===== src/rtl/throw_pkg.sv =====
// ============================================================================
//  Module   : throw_pkg
//  Purpose  : Shared throw-meter state encoding and default power/bar sizing.
//  Revision : 1.0  initial release
// ============================================================================
`default_nettype none

package throw_pkg;

    typedef enum logic [1:0] {
        IDLE   = 2'd0,
        CHARGE = 2'd1,
        LAUNCH = 2'd2,
        DONE   = 2'd3
    } state_t;

    // Defaults shared with the projectile and HUD blocks
    localparam int DEF_PWR_MAX   = 100;
    localparam int DEF_PWR_W     = 7;
    localparam int DEF_BAR_SCALE = 2;
    localparam int DEF_BAR_W     = 10;

endpackage

`default_nettype wire


===== src/rtl/tick_gen.sv =====
// ============================================================================
//  Module   : tick_gen
//  Purpose  : Free-running divider; one-cycle tick every DIV enabled cycles.
//  Revision : 1.0  initial release
// ============================================================================
`default_nettype none

module tick_gen #(
    parameter int DIV = 10
) (
    input  logic clk,
    input  logic rst,
    input  logic en,
    output logic tick
);

    localparam int CW = (DIV > 1) ? $clog2(DIV) : 1;

    logic [CW-1:0] count;
    logic          at_top;

    assign at_top = (count == CW'(DIV - 1));
    assign tick   = en && at_top;

    // Dropping enable restarts the period so each charge starts from a fresh count
    always_ff @(posedge clk) begin
        if (rst || !en) begin
            count <= '0;
        end else if (at_top) begin
            count <= '0;
        end else begin
            count <= count + CW'(1);
        end
    end

endmodule

`default_nettype wire


===== src/rtl/throw_power_meter.sv =====
// ============================================================================
//  Module   : throw_power_meter
//  Purpose  : Ping-pong power meter; latches power on release, hands off over valid/ready.
//  Revision : 1.0  initial release
// ============================================================================
`default_nettype none

module throw_power_meter
    import throw_pkg::*;
#(
    parameter int CLK_HZ    = 65000000,
    parameter int STEP_HZ   = 100,
    parameter int PWR_MAX   = DEF_PWR_MAX,
    parameter int PWR_W     = DEF_PWR_W,
    parameter int BAR_SCALE = DEF_BAR_SCALE,
    parameter int BAR_W     = DEF_BAR_W
) (
    input  logic             clk,
    input  logic             rst,
    input  logic             dog_turn,
    input  logic             enable_draw,
    input  logic             throw_enable,
    input  logic             throw_ready,
    output logic             throw_valid,
    output logic [PWR_W-1:0] throw_power,
    output logic [PWR_W-1:0] power,
    output logic [BAR_W-1:0] power_bar,
    output logic             meter_visible
);

    localparam int TICK_DIV = CLK_HZ / STEP_HZ;

    state_t           state, state_next;
    logic             dir_down, dir_down_next;
    logic [PWR_W-1:0] power_next;
    logic [PWR_W-1:0] throw_power_next;
    logic             tick_en;
    logic             tick;

    // Counter only runs while charging continues, so any exit leaves it at zero
    assign tick_en = (state == CHARGE) && dog_turn && enable_draw;

    tick_gen #(
        .DIV (TICK_DIV)
    ) u_tick_gen (
        .clk  (clk),
        .rst  (rst),
        .en   (tick_en),
        .tick (tick)
    );

    always_comb begin
        state_next       = state;
        dir_down_next    = dir_down;
        power_next       = power;
        throw_power_next = throw_power;

        if (!dog_turn) begin
            state_next       = IDLE;
            dir_down_next    = 1'b0;
            power_next       = '0;
            throw_power_next = '0;
        end else begin
            case (state)
                IDLE: begin
                    dir_down_next = 1'b0;
                    power_next    = '0;
                    if (enable_draw) begin
                        state_next = CHARGE;
                    end
                end

                CHARGE: begin
                    if (!enable_draw) begin
                        // Release takes the pre-tick value; tick is gated off anyway
                        if (throw_enable) begin
                            throw_power_next = power;
                            state_next       = LAUNCH;
                        end else begin
                            state_next    = IDLE;
                            dir_down_next = 1'b0;
                            power_next    = '0;
                        end
                    end else if (tick) begin
                        if (!dir_down) begin
                            if (power == PWR_W'(PWR_MAX)) begin
                                dir_down_next = 1'b1;
                                power_next    = PWR_W'(PWR_MAX - 1);
                            end else begin
                                power_next = power + PWR_W'(1);
                            end
                        end else begin
                            if (power == '0) begin
                                dir_down_next = 1'b0;
                                power_next    = PWR_W'(1);
                            end else begin
                                power_next = power - PWR_W'(1);
                            end
                        end
                    end
                end

                LAUNCH: begin
                    if (throw_ready) begin
                        state_next = DONE;
                    end
                end

                DONE: begin
                    if (!throw_enable) begin
                        state_next    = IDLE;
                        dir_down_next = 1'b0;
                        power_next    = '0;
                    end
                end

                default: begin
                    state_next = IDLE;
                    power_next = '0;
                end
            endcase
        end
    end

    always_ff @(posedge clk) begin
        if (rst) begin
            state         <= IDLE;
            dir_down      <= 1'b0;
            power         <= '0;
            power_bar     <= '0;
            throw_power   <= '0;
            throw_valid   <= 1'b0;
            meter_visible <= 1'b0;
        end else begin
            state         <= state_next;
            dir_down      <= dir_down_next;
            power         <= power_next;
            power_bar     <= BAR_W'(power_next) * BAR_W'(BAR_SCALE);
            throw_power   <= throw_power_next;
            throw_valid   <= (state_next == LAUNCH);
            meter_visible <= (state_next != IDLE);
        end
    end

endmodule

`default_nettype wire


===== config.mk =====
export PLATFORM = asap7
export DESIGN_NAME = throw_power_meter
export DESIGN_NICKNAME = d
export VERILOG_FILES = /design/src/rtl/throw_pkg.sv /design/src/rtl/tick_gen.sv /design/src/rtl/throw_power_meter.sv
export SDC_FILE = /design/constraint.sdc
export NUM_CORES = 1
export LEC_CHECK = 0
export BUFFER_PORTS_ARGS = -buffer_cell BUFx4_ASAP7_75t_R
export CORE_MARGIN = 0.75
export CORE_UTILIZATION = 42
export CORNER = BC
export DETAILED_ROUTE_END_ITERATION = 10
export SYNTH_ARGS = -nofsm -noshare
export SYNTH_HDL_FRONTEND = slang
export SYNTH_HIERARCHICAL = 1
export SYNTH_MINIMUM_KEEP_SIZE = 0
export SYNTH_SLANG_ARGS = --single-unit

===== constraint.sdc =====
# times in ps, capacitances in fF
create_clock -name clk -period 300 [get_ports clk]
set_input_delay 60 -clock clk [delete_from_list [all_inputs] [get_ports clk]]
set_output_delay 60 -clock clk [all_outputs]
set_load 1 [all_outputs]

===== asap7_excerpts/config.mk =====
# Excerpt of asap7/config.mk
# The design's config.mk overrides what is set with ?=.
export DONT_USE_CELLS          = *x1p*_ASAP7* *xp*_ASAP7*
export DONT_USE_CELLS          += SDF* ICG*
export IO_PLACER_H             ?= M4
export IO_PLACER_V             ?= M5
export PLACE_DENSITY ?= 0.60
export MIN_ROUTING_LAYER       ?= M2
export MIN_CLK_ROUTING_LAYER   ?= M4
export MAX_ROUTING_LAYER       ?= M7

===== asap7_excerpts/tech.lef =====
# Excerpt of asap7/lef/asap7_tech_1x_201209.lef
LAYER M1
  TYPE ROUTING ;
  DIRECTION VERTICAL ;
  PITCH 0.036 ;
  WIDTH 0.018 ;
END M1
LAYER M2
  TYPE ROUTING ;
  DIRECTION HORIZONTAL ;
  WIDTH 0.018 ;
  PITCH 0.045 0.036 ;
END M2
LAYER M3
  TYPE ROUTING ;
  DIRECTION VERTICAL ;
  PITCH 0.036 ;
  WIDTH 0.018 ;
END M3
LAYER M4
  TYPE ROUTING ;
  DIRECTION HORIZONTAL ;
  PITCH 0.048 ;
  WIDTH 0.024 ;
END M4
LAYER M5
  TYPE ROUTING ;
  DIRECTION VERTICAL ;
  PITCH 0.048 ;
  WIDTH 0.024 ;
END M5
LAYER M6
  TYPE ROUTING ;
  DIRECTION HORIZONTAL ;
  PITCH 0.064 ;
  WIDTH 0.032 ;
END M6
LAYER M7
  TYPE ROUTING ;
  DIRECTION VERTICAL ;
  PITCH 0.064 ;
  WIDTH 0.032 ;
  TYPE ROUTING ;
  DIRECTION VERTICAL ;
END M7
# Excerpt of asap7/lef/asap7sc7p5t_28_R_1x_220121a.lef
SITE asap7sc7p5t
  CLASS CORE ;
  SIZE 0.054 BY 0.270 ;
END asap7sc7p5t

===== asap7_excerpts/setRC.tcl =====
# Excerpt of asap7/setRC.tcl
# kohm/um and fF/um, for estimates until the routed wires are extracted.
set_layer_rc -layer M2 -resistance 4.62311E-02 -capacitance 1.84542E-01
set_layer_rc -layer M3 -resistance 3.63251E-02 -capacitance 1.53955E-01
set_layer_rc -layer M4 -resistance 2.03083E-02 -capacitance 1.89434E-01
set_layer_rc -layer M5 -resistance 1.93005E-02 -capacitance 1.71593E-01
set_layer_rc -layer M6 -resistance 1.18619E-02 -capacitance 1.76146E-01
set_layer_rc -layer M7 -resistance 1.25311E-02 -capacitance 1.47030E-01
set_wire_rc -signal -resistance 3.23151E-02 -capacitance 1.73323E-01
set_wire_rc -clock -resistance 5.13971E-02 -capacitance 1.44549E-01

===== asap7_excerpts/cells.lib =====
/* Excerpt of the cell library that the flow read, with its values unchanged. It holds, for a
   selection of cell families, the type with the most instances after synthesis of run 1. It also
   covers part of the worst setup path after synthesis of run 1. Delay tables are given for some
   arcs of that path. Of an arc's conditions, only those that set its delay on the path are kept.
   Further tables are examples, with their first few index points only. Units and nominal
   conditions, the same in each file, are given once. Everything else is left out. */
/* asap7/lib/NLDM/asap7sc7p5t_AO_RVT_FF_nldm_211120.lib.gz */
library (asap7sc7p5t_AO_RVT_FF_nldm_211120) {
  delay_model : table_lookup;
  capacitive_load_unit (1,ff);
  leakage_power_unit : "1pW";
  time_unit : "1ps";
  voltage_unit : "1V";
  nom_temperature : 0;
  nom_voltage : 0.77;
  operating_conditions (PVT_0P77V_0C) {
    process : 1;
    temperature : 0;
    voltage : 0.77;
  }
  lu_table_template (delay_template_7x7_x1) {
    variable_1 : input_net_transition;
    variable_2 : total_output_net_capacitance;
  }
  cell (AO221x2_ASAP7_75t_R) {
    area : 0.16038;
    pin (Y) {
      direction : output;
      function : "(A1 * A2) + (B1 * B2) + (C)";
      timing () {
        related_pin : "C";
        timing_sense : positive_unate;
        timing_type : combinational;
        when : "(A1 * !A2 * !B1 * !B2)";
        cell_rise (delay_template_7x7_x1) {
          index_1 ("5, 10, 20, 40, 80, 160, 320");
          index_2 ("1.44, 2.88, 5.76, 11.52, 23.04, 46.08, 92.16");
          values ( \
            "15.7891, 18.2479, 22.4939, 30.3373, 45.6087, 75.9838, 136.641", \
            "17.3737, 19.8283, 24.1346, 31.9724, 47.2223, 77.6203, 138.269", \
            "20.392, 22.8311, 27.071, 34.926, 50.2042, 80.5945, 141.252", \
            "25.2008, 27.6933, 31.9992, 39.8887, 55.1805, 85.5577, 146.226", \
            "31.5062, 34.182, 38.5503, 46.4678, 61.8516, 92.1894, 152.877", \
            "39.5774, 42.5235, 47.1447, 55.1648, 70.4532, 100.846, 161.828", \
            "49.4332, 52.8151, 57.9137, 66.1946, 81.5256, 111.844, 172.431" \
          );
        }
      }
    }
    pin (A1) {
      direction : input;
      capacitance : 0.523944;
    }
    pin (A2) {
      direction : input;
      capacitance : 0.489429;
    }
    pin (B1) {
      direction : input;
      capacitance : 0.570629;
    }
    pin (B2) {
      direction : input;
      capacitance : 0.537131;
    }
    pin (C) {
      direction : input;
      capacitance : 0.533998;
    }
  }
}
/* asap7/lib/NLDM/asap7sc7p5t_INVBUF_RVT_FF_nldm_220122.lib.gz */
library (asap7sc7p5t_INVBUF_RVT_FF_nldm_211120) {
  cell (INVx1_ASAP7_75t_R) {
    area : 0.04374;
    leakage_power () {
      value : 32.6162;
    }
    pin (Y) {
      direction : output;
      function : "!A";
    }
    pin (A) {
      direction : input;
      capacitance : 0.683716;
    }
  }
}
/* asap7/lib/NLDM/asap7sc7p5t_SIMPLE_RVT_FF_nldm_211120.lib.gz */
library (asap7sc7p5t_SIMPLE_RVT_FF_nldm_250407) {
  lu_table_template (delay_template_7x7) {
    variable_1 : input_net_transition;
    variable_2 : total_output_net_capacitance;
  }
  power_lut_template (power_template_7x7) {
    variable_1 : input_transition_time;
    variable_2 : total_output_net_capacitance;
  }
  cell (AND2x2_ASAP7_75t_R) {
    area : 0.08748;
    pin (Y) {
      direction : output;
      function : "(A * B)";
      timing () {
        related_pin : "B";
        timing_sense : positive_unate;
        timing_type : combinational;
        cell_rise (delay_template_7x7) {
          index_1 ("5, 10, 20, 40, 80, 160, 320");
          index_2 ("1.44, 2.88, 5.76, 11.52, 23.04, 46.08, 92.16");
          values ( \
            "14.5526, 17.064, 21.3821, 29.3052, 44.6323, 75.0805, 135.871", \
            "16.0074, 18.5079, 22.8394, 30.7643, 46.0984, 76.553, 137.348", \
            "18.674, 21.1732, 25.5252, 33.439, 48.7714, 79.2408, 140.036", \
            "22.2, 24.7497, 29.1523, 37.1895, 52.5519, 83.0027, 143.811", \
            "26.787, 29.3834, 33.8191, 41.8233, 57.2419, 87.7866, 148.593", \
            "32.2677, 35.0826, 39.6322, 47.6557, 62.9111, 93.4601, 154.605", \
            "38.3376, 41.5458, 46.4652, 54.6509, 69.957, 100.328, 161.188" \
          );
        }
      }
    }
    pin (A) {
      direction : input;
      capacitance : 0.565527;
    }
    pin (B) {
      direction : input;
      capacitance : 0.577011;
    }
  }
  cell (NAND2x1_ASAP7_75t_R) {
    area : 0.08748;
    cell_leakage_power : 73.0228;
    leakage_power () {
      value : 73.0228;
    }
    pin (Y) {
      direction : output;
      function : "(!A) + (!B)";
      internal_power () {
        related_pin : "B";
        rise_power (power_template_7x7) {
          index_1 ("5, 10, 20");
          index_2 ("0.72, 1.44");
          values ( \
            "0.258992, 0.283162", \
            "0.236216, 0.257186", \
            "0.228164, 0.240709" \
          );
        }
      }
    }
    pin (A) {
      direction : input;
      capacitance : 1.07898;
    }
    pin (B) {
      direction : input;
      capacitance : 1.08055;
    }
  }
  cell (OR3x1_ASAP7_75t_R) {
    area : 0.08748;
    pin (Y) {
      direction : output;
      function : "(A) + (B) + (C)";
      timing () {
        related_pin : "B";
        timing_sense : positive_unate;
        timing_type : combinational;
        cell_fall (delay_template_7x7) {
          index_1 ("5, 10, 20, 40, 80, 160, 320");
          index_2 ("0.72, 1.44, 2.88, 5.76, 11.52, 23.04, 46.08");
          values ( \
            "19.2169, 21.7814, 26.0397, 33.4254, 47.1044, 73.8192, 127.044", \
            "20.2748, 22.8326, 27.0857, 34.4821, 48.1633, 74.8882, 128.115", \
            "22.4748, 25.0305, 29.2927, 36.6892, 50.3726, 77.0935, 130.352", \
            "25.9875, 28.6273, 33.0291, 40.5594, 54.3197, 81.0686, 134.302", \
            "31.447, 34.216, 38.7115, 46.3394, 60.2711, 87.1582, 140.417", \
            "40.3625, 43.3191, 47.9924, 55.8124, 69.782, 96.7108, 150.181", \
            "54.7927, 58.0733, 63.2417, 71.4313, 85.6963, 112.686, 165.906" \
          );
        }
      }
    }
    pin (A) {
      direction : input;
      capacitance : 0.653695;
    }
    pin (B) {
      direction : input;
      capacitance : 0.613187;
    }
    pin (C) {
      direction : input;
      capacitance : 0.646268;
    }
  }
}
/* asap7/lib/NLDM/asap7sc7p5t_SEQ_RVT_FF_nldm_220123.lib */
library (asap7sc7p5t_SEQ_RVT_FF_nldm_220123) {
  power_lut_template (passive_power_template_7x1) {
    variable_1 : input_transition_time;
  }
  cell (DFFHQNx1_ASAP7_75t_R) {
    area : 0.2916;
    leakage_power () {
      value : 150.698;
    }
    pin (QN) {
      direction : output;
      function : "IQN";
    }
    pin (CLK) {
      direction : input;
      capacitance : 0.52201;
      internal_power () {
        when : "(!D * !QN)";
        fall_power (passive_power_template_7x1) {
          index_1 ("5, 10, 20");
          values ( \
            "0.729938, 0.724046, 0.718802" \
          );
        }
      }
    }
    pin (D) {
      direction : input;
      capacitance : 0.62135;
    }
    ff (IQN,IQNN) {
      clocked_on : "CLK";
      next_state : "!D";
    }
  }
}

### Use of the excerpt's cells after synthesis of run 1

Instances and area
* DFFHQNx1: number 39, total area 11.372 um2
* INVx1: number 25, total area 1.094 um2
* NAND2x1: number 20, total area 1.750 um2
* OR3x1: number 12, total area 1.050 um2
* AND2x2: number 11, total area 0.962 um2
* AO221x2: number 1, total area 0.160 um2
* other types (34): number 146, total area 16.140 um2
* all cells: number 254, total area 32.528 um2

### Slew, load and delay along the worst setup path after synthesis of run 1

OpenSTA, ideal clock, no wires.

* kind: register -> register
* clock arrival at the launching flip-flop: 0.0 ps

Arcs
* DFFHQNx1: timing arc CLK to QN, edge in and out rise to fall, input slew 0.0 ps, load capacitance 3.62 fF, cell delay 42.3 ps, arrival at the output 42.3 ps
* OR3x1: timing arc A to Y, edge in and out fall to fall, input slew 28.2 ps, load capacitance 0.69 fF, cell delay 23.8 ps, arrival at the output 66.1 ps
* BUFx3: timing arc A to Y, edge in and out fall to fall, input slew 8.8 ps, load capacitance 7.42 fF, cell delay 19.1 ps, arrival at the output 85.2 ps
* OR4x1: timing arc D to Y, edge in and out fall to fall, input slew 15.4 ps, load capacitance 1.59 fF, cell delay 30.5 ps, arrival at the output 115.7 ps
* OR3x1: timing arc B to Y, edge in and out fall to fall, input slew 14.4 ps, load capacitance 1.10 fF, cell delay 22.6 ps, arrival at the output 138.3 ps
* NOR2x1: timing arc B to Y, edge in and out fall to rise, input slew 10.5 ps, load capacitance 1.89 fF, cell delay 10.8 ps, arrival at the output 149.1 ps
* AND2x2: timing arc B to Y, edge in and out rise to rise, input slew 15.1 ps, load capacitance 1.66 fF, cell delay 17.8 ps, arrival at the output 166.8 ps
* AND5x2: timing arc E to Y, edge in and out rise to rise, input slew 9.2 ps, load capacitance 1.85 fF, cell delay 30.4 ps, arrival at the output 197.3 ps
* BUFx6f: timing arc A to Y, edge in and out rise to rise, input slew 13.4 ps, load capacitance 5.57 fF, cell delay 15.2 ps, arrival at the output 212.5 ps
* AND5x1: timing arc C to Y, edge in and out rise to rise, input slew 9.1 ps, load capacitance 0.53 fF, cell delay 28.3 ps, arrival at the output 240.7 ps
* AO221x2: timing arc C to Y, edge in and out rise to rise, input slew 11.3 ps, load capacitance 0.62 fF, cell delay 16.4 ps, arrival at the output 257.1 ps

* data arrival time: 257.1 ps
* data required time: 284.7 ps
* slack: 27.6 ps

==> results.cfg, run 1 <==
[cts]
postCtsSetupRepairBufs = 0
hold_buffers = 0
cts.repair.resized = 0
cts_made_buffers = 5
cts_tree = done
clk_pin_slew_ps = 29
cts_sinks = 39
cts_root_buf = BUFx2
cts_buffer_depth = 2
clock_latency_ps = 40
h-tree-depth = 2

[setup_path]
cp-startpoint = u_tick_gen/count[14]$_SDFF_PP0_
slowest_stage = DFFHQNx1
reg2reg_from = u_tick_gen/count[14]$_SDFF_PP0_
path_cells = OR4x1 -> OR2x2 -> OR3x1 -> NOR2x1 -> AND2x2 -> AND5x2 -> AND5x1 -> AO221x2
arrival_ps = 296
slowest_delay_ps = 53
r2r_cells = 8
critical_path_class = reg -> reg
cp-end-kind = register
crit_fanout = 11
timing.critical_path.required_ps = 332
worstSetupStartpointType = register
ff2ff_setup_slack_ps = 36

[power]
p_per_area_nw_per_um2 = 11300
power_leakage_nw = 23.4
ir_drop_v = 0.00310

[die]
coreArea_um2 = 75.6
rows = 32
dieArea_um2 = 106
die_w_um = 10.3
initial_utilization_pct = 43.0
die_y_um = 10.3
pin_count = 32

[route]
drcViolationCount = 0
wl_um = 551
drt-initial-drc-count = 44
top_layer_used = M5
vias = 2253
wl_m3_um = 272
ant_nets = 0
wl_m4_um = 35
vias_per_cell = 6.73
m2_length_um = 227
post_drt_wl_per_cell_um = 1.64
dr.pass1.iters = 4

[sta]
whs_ps = 40.9
post-route-min-period_ps = 264
relSlewSlack_pct = 66.6
rsz0062_at_grt = no
worst_clock_skew_ps = 3.71
slew_viol_final = 0
fin_tns_setup_ps = 0
worst_slew_pin_slew_ps = 107
setup-violations-final = 0
fin_crit_sh_pct = 87.9
fmax_mhz = 3790
hold_viol = 0

[final_layout]
drive_above_1_share_pct = 35.1
n_antenna_cell = 0
final_nets = 276
area_growth_pct = 12.6
post-route-util_pct = 48.5
multi_input_area_um2 = 17.4
ff_latch_area_um2 = 11.4
n_fill_cell = 383

[global_routing]
overflow = 0
grt_pass1_wl_um = 937
grt_usage_pct = 6.63
grt_max_degree = 20
grt_pass1_vias = 2086

[logic_synthesis]
synth.cell_area_um2 = 32.5
synth-seq-cells = 39
synth_area_per_cell_um2 = 0.128
ys_warn_count = 33
syn_inst = 254
ys_types = 40
synth_seq_area_share_pct = 35.0

[run]
maxCapViolations = 0

[min_path]
whs_path_depth = 3
hold_start = throw_ready
worst_hold_path_type = in -> reg

[place]
portBuffers = 28
place_hpwl_um = 404
gp_congestion = 0.571

[status]
status = finished, final reports clean
final cells by class:
type                       instances  share of cell area (%)
tap                               64                    5.09
multi-input combinational        161                    47.4
inverter                          29                    3.62
tie                                3                   0.358
sequential                        39                    31.0
clock buffer                       8                    4.02
timing repair buffer              31                    8.52
stage by stage:
| stage | setup WS [ps] | cells | instance area [um^2] | power [mW] |
|---|---|---|---|---|
| 6_report | 36.4 | 335 | 36.6 | 0.415 |
| 3_3_place_gp | 38.8 | 327 | 35.2 | 0.218 |
| 2_1_floorplan | 27.6 | 256 | 32.6 | 0.214 |
| 5_1_grt | 29.6 | 335 | 36.6 | 0.425 |
| 4_1_cts | 37.8 | 335 | 36.6 | 0.419 |
| 3_5_place_dp | 37.4 | 327 | 35.2 | 0.218 |
flip-flops by register name (all words and copies together), names as in the netlist:
register          count
dir_down              1
throw_power           7
meter_visible         1
state                 2
power_bar             7
u_tick_gen/count     20
throw_valid           1
Yosys cell counts, drive strengths merged:
| library cell | number | share of area (%) |
|---|---|---|
| AND2 | 11 | 3.0 |
| AND3 | 17 | 4.6 |
| AND4 | 7 | 2.2 |
| AND5 | 5 | 2.3 |
| AO21 | 7 | 2.0 |
| AO22 | 1 | 0.45 |
| AO221 | 1 | 0.49 |
| AO31 | 1 | 0.72 |
| AO32 | 5 | 1.8 |
| AOI21 | 3 | 1.1 |
| AOI211 | 2 | 1.1 |
| BUF | 24 | 7.5 |
| DFFHQN | 39 | 35 |
| INV | 29 | 4.1 |
| NAND2 | 20 | 5.4 |
| NAND3 | 1 | 0.49 |
| NOR2 | 6 | 1.6 |
| NOR3 | 2 | 0.99 |
| OA21 | 3 | 0.94 |
| OA211 | 14 | 5.0 |
| OA31 | 2 | 1.3 |
| OAI21 | 8 | 2.9 |
| OAI22 | 1 | 0.45 |
| OR2 | 4 | 1.1 |
| OR3 | 16 | 4.7 |
| OR4 | 14 | 4.4 |
| OR5 | 4 | 1.4 |
| TIELO | 1 | 0.13 |
| XNOR2 | 3 | 1.5 |
| XOR2 | 3 | 1.5 |
cells in the final DEF, fill, tap and decap left out, types with 5 or more instances in the layout:
| cell | n |
|---|---|
| BUFx2 | 5 |
| AO21x1 | 5 |
| INVx1 | 25 |
| OA211x2 | 14 |
| DFFHQNx1 | 39 |
| OR3x1 | 12 |
| AO32x1 | 5 |
| OAI21x1 | 8 |
| AND2x2 | 11 |
| NOR2x1 | 6 |
| BUFx4 | 28 |
| OR4x1 | 13 |
| NAND2x1 | 20 |
| AND4x1 | 6 |
| AND3x1 | 17 |
logic make-up after synthesis:
logic type                synth area share [%]
other                                    0.134
buffers and inverters                     11.6
DFF                                       35.0
and+or+nand+nor                           32.2
AOI/OAI and AO/OA                         18.2
xor gates and xnor gates                  2.96
where the power goes:
part           internal [mW]  switching [mW]
clock network          0.134          0.0707
logic                0.00590         0.00765
registers              0.196        0.000945
total                  0.335          0.0793
metal layers:
layer | up-vias | global-route usage (%)
M1 | 922 | -
M2 | 1198 | 14.2
M3 | 110 | 13.5
M4 | 23 | 2.28
M5 | 0 | 2.19
M6 | 0 | 0
M7 | - | 0
worst max-delay path, delay by kind of cell (launching register included):
kind | cells | cell delay, ps
flops | 1 | 53
compound gates | 1 | 17
simple gates | 7 | 183
worst paths after layout:
check / end
hold reg to reg: u_tick_gen/count[3]$_SDFF_PP0_
setup reg to reg: power_bar[5]$_SDFFE_PP0P_
hold / removal: throw_valid$_SDFF_PP0_
setup / recovery: power_bar[5]$_SDFFE_PP0P_
Power figures use the tool's default switching activity.
==> inputs of run 2 (changes only) <==
--- a/config.mk
+++ b/config.mk
@@ -10,6 +10,7 @@
 export CORE_UTILIZATION = 42
 export CORNER = BC
 export DETAILED_ROUTE_END_ITERATION = 10
+export PLACE_DENSITY = 0.68
 export SYNTH_ARGS = -nofsm -noshare
 export SYNTH_HDL_FRONTEND = slang
 export SYNTH_HIERARCHICAL = 1
==> constraint.sdc (replaced) <==
# times in ps, capacitances in fF
create_clock -name clk -period 300 [get_ports clk]
set_input_delay 0 -clock clk [delete_from_list [all_inputs] [get_ports clk]]
set_output_delay 0 -clock clk [all_outputs]
set_load 1 [all_outputs]
==> run 2 against run 1 <==
Non-clock buffer count increased by 7. Critical endpoint unchanged. Sequential share of layout area increased by 0.16 points. Design area decreased by 0.52%. Combinational power increased by 14%. First-iteration DRC count increased by 20%. Sequential cell count unchanged. Largest power group is now sequential cells. Die area unchanged. Worst hold slack got worse by 39 ps. Clock skew increased by 0.45 ps.
==> results.cfg, run 2 (synthesis gave the netlist of run 1 again) <==
[sta]
fmax_mhz = 3790
worst_clock_skew_ps = 4.16
hold_viol = 0
fin_crit_sh_pct = 87.8
post-route-min-period_ps = 264
fin_tns_setup_ps = 0
setup-violations-final = 0
slew_viol_final = 0
relSlewSlack_pct = 66.8
worst_slew_pin_slew_ps = 106
worst_slack_ps = 36.5
whs_ps = 2.19
rsz0062_at_grt = no

[die]
pin_count = 32
rows = 32
die_w_um = 10.3
initial_utilization_pct = 43.0
dieArea_um2 = 106
die_y_um = 10.3
coreArea_um2 = 75.6

[global_routing]
grt_max_degree = 20
grt_pass1_wl_um = 923
grt_usage_pct = 6.43
grt_pass1_vias = 2119
overflow = 0

[setup_path]
r2r_cells = 8
slowest_delay_ps = 53
ff2ff_setup_slack_ps = 36
cp_num_buf_inv = 0
critical_path_class = reg -> reg
path_cells = OR4x1 -> OR2x2 -> OR3x1 -> NOR2x1 -> AND2x2 -> AND5x2 -> AND5x1 -> AO221x2
crit_family = simple AND/OR/NAND/NOR gates
r2r-end = power_bar[5]$_SDFFE_PP0P_
arrival_ps = 295
cp-end-kind = register
slowest_stage = DFFHQNx1
reg2reg_from = u_tick_gen/count[13]$_SDFF_PP0_
crit_fanout = 11
worstSetupStartpointType = register
timing.critical_path.required_ps = 331

[min_path]
min_to = state[0]$_SDFF_PP0_
worst_hold_path_type = in -> reg
hold_start = enable_draw
whs_path_depth = 4

[route]
wl_m4_um = 31
vias_per_cell = 6.65
drcViolationCount = 0
wl_m3_um = 279
m2_length_um = 225
ant_nets = 0
dr.pass1.iters = 4
post_drt_wl_per_cell_um = 1.61
vias = 2274
wl_um = 551
drt-initial-drc-count = 53

[place]
dp_slack_ps = 37.5
gp_congestion = 0.555
dp.cells = 326
place_hpwl_um = 395
portBuffers = 28

[final_layout]
area_growth_pct = 12.1
largest_reg_flops = 20
layout_common_cells = DFFHQNx1, BUFx4, INVx1, NAND2x1, AND3x1
finalNonFillerCells = 342
top_register = u_tick_gen/count
post-route-util_pct = 48.2
n_antenna_cell = 0
drive_above_1_share_pct = 36.7
top_regs = u_tick_gen/count x20, power_bar x7, throw_power x7
final_common_cell = DFFHQNx1
final_nets = 283

[cts]
clock_latency_ps = 40
cts_root_buf = BUFx2
cts_buffer_depth = 2
cts_made_buffers = 5
cts_sinks = 39
cts_tree = done
h-tree-depth = 2
clk_pin_slew_ps = 29

[power]
power_leakage_nw = 22.9
ir_drop_v = 0.00271
p_per_area_nw_per_um2 = 9200

[run]
maxCapViolations = 0

[status]
status = finished, final reports clean
## run 2: cell types whose count changed in the layout (fill, tap and decap cells not counted)
| cell | change |
|---|---|
| BUFx2 | +8 |
| BUFx4f | +1 |
| INVx3 | +1 |
| BUFx3 | -1 |
| BUFx24 | -2 |
## run 2: metrics by stage
stage	instance area, um^2	total power [mW]
final	36.5	0.335
after global routing	36.5	0.344
after CTS	36.5	0.338
after detailed placement	35.1	0.218
after global placement	35.1	0.218
after floorplan	32.6	0.214
## run 2: power breakdown
part	leakage, nW	internal, mW	switching [mW]
Combinational	15.9	0.00738	0.00806
Clock	0.582	0.0550	0.0681
Sequential	6.43	0.196	0.000945
Total	22.9	0.258	0.0771
## run 2: repair_timing
item,in CTS,in global routing
setup buffers,0,0
resized for setup,0,0
hold endpoints to repair,4,0
hold buffers,8,0
setup endpoints to repair,0,0
## run 2: area by class of cell
cell class	count	area [um^2]
Clock buffer	7	0.714
Sequential cell	39	11.4
Fill cell	398	39.1
Tap cell	64	1.87
Tie cell	3	0.131
Clock inverter	1	0.0729
Inverter	29	1.33
Multi-Input combinational cell	161	17.4
Timing Repair Buffer	38	3.62
## run 2: worst max-delay path by stage
stage,from,depth (start not counted),to
global route,u_tick_gen/count[13]$_SDFF_PP0_,8,power_bar[5]$_SDFFE_PP0P_
floorplan,u_tick_gen/count[8]$_SDFF_PP0_,10,power_bar[5]$_SDFFE_PP0P_
detailed placement,u_tick_gen/count[14]$_SDFF_PP0_,8,power_bar[5]$_SDFFE_PP0P_
CTS,u_tick_gen/count[14]$_SDFF_PP0_,8,power_bar[5]$_SDFFE_PP0P_
global placement,u_tick_gen/count[13]$_SDFF_PP0_,8,power_bar[5]$_SDFFE_PP0P_
finish,u_tick_gen/count[13]$_SDFF_PP0_,8,power_bar[5]$_SDFFE_PP0P_
## run 2: layer usage
layer	track usage, %	vias up	part of all wire (%)
M4	2.17	21	5.6
M7	0	-	0
M1	-	936	-
M2	13.7	1229	41
M5	1.84	0	2.5
M6	0	0	0
M3	13.4	88	51
## run 2: worst register-to-register path, delay by kind of cell (launching register included)
kind	cells	stage delay (ps)
AOI/OAI and AO/OA	1	17
DFF	1	53
and+or+nand+nor	7	185
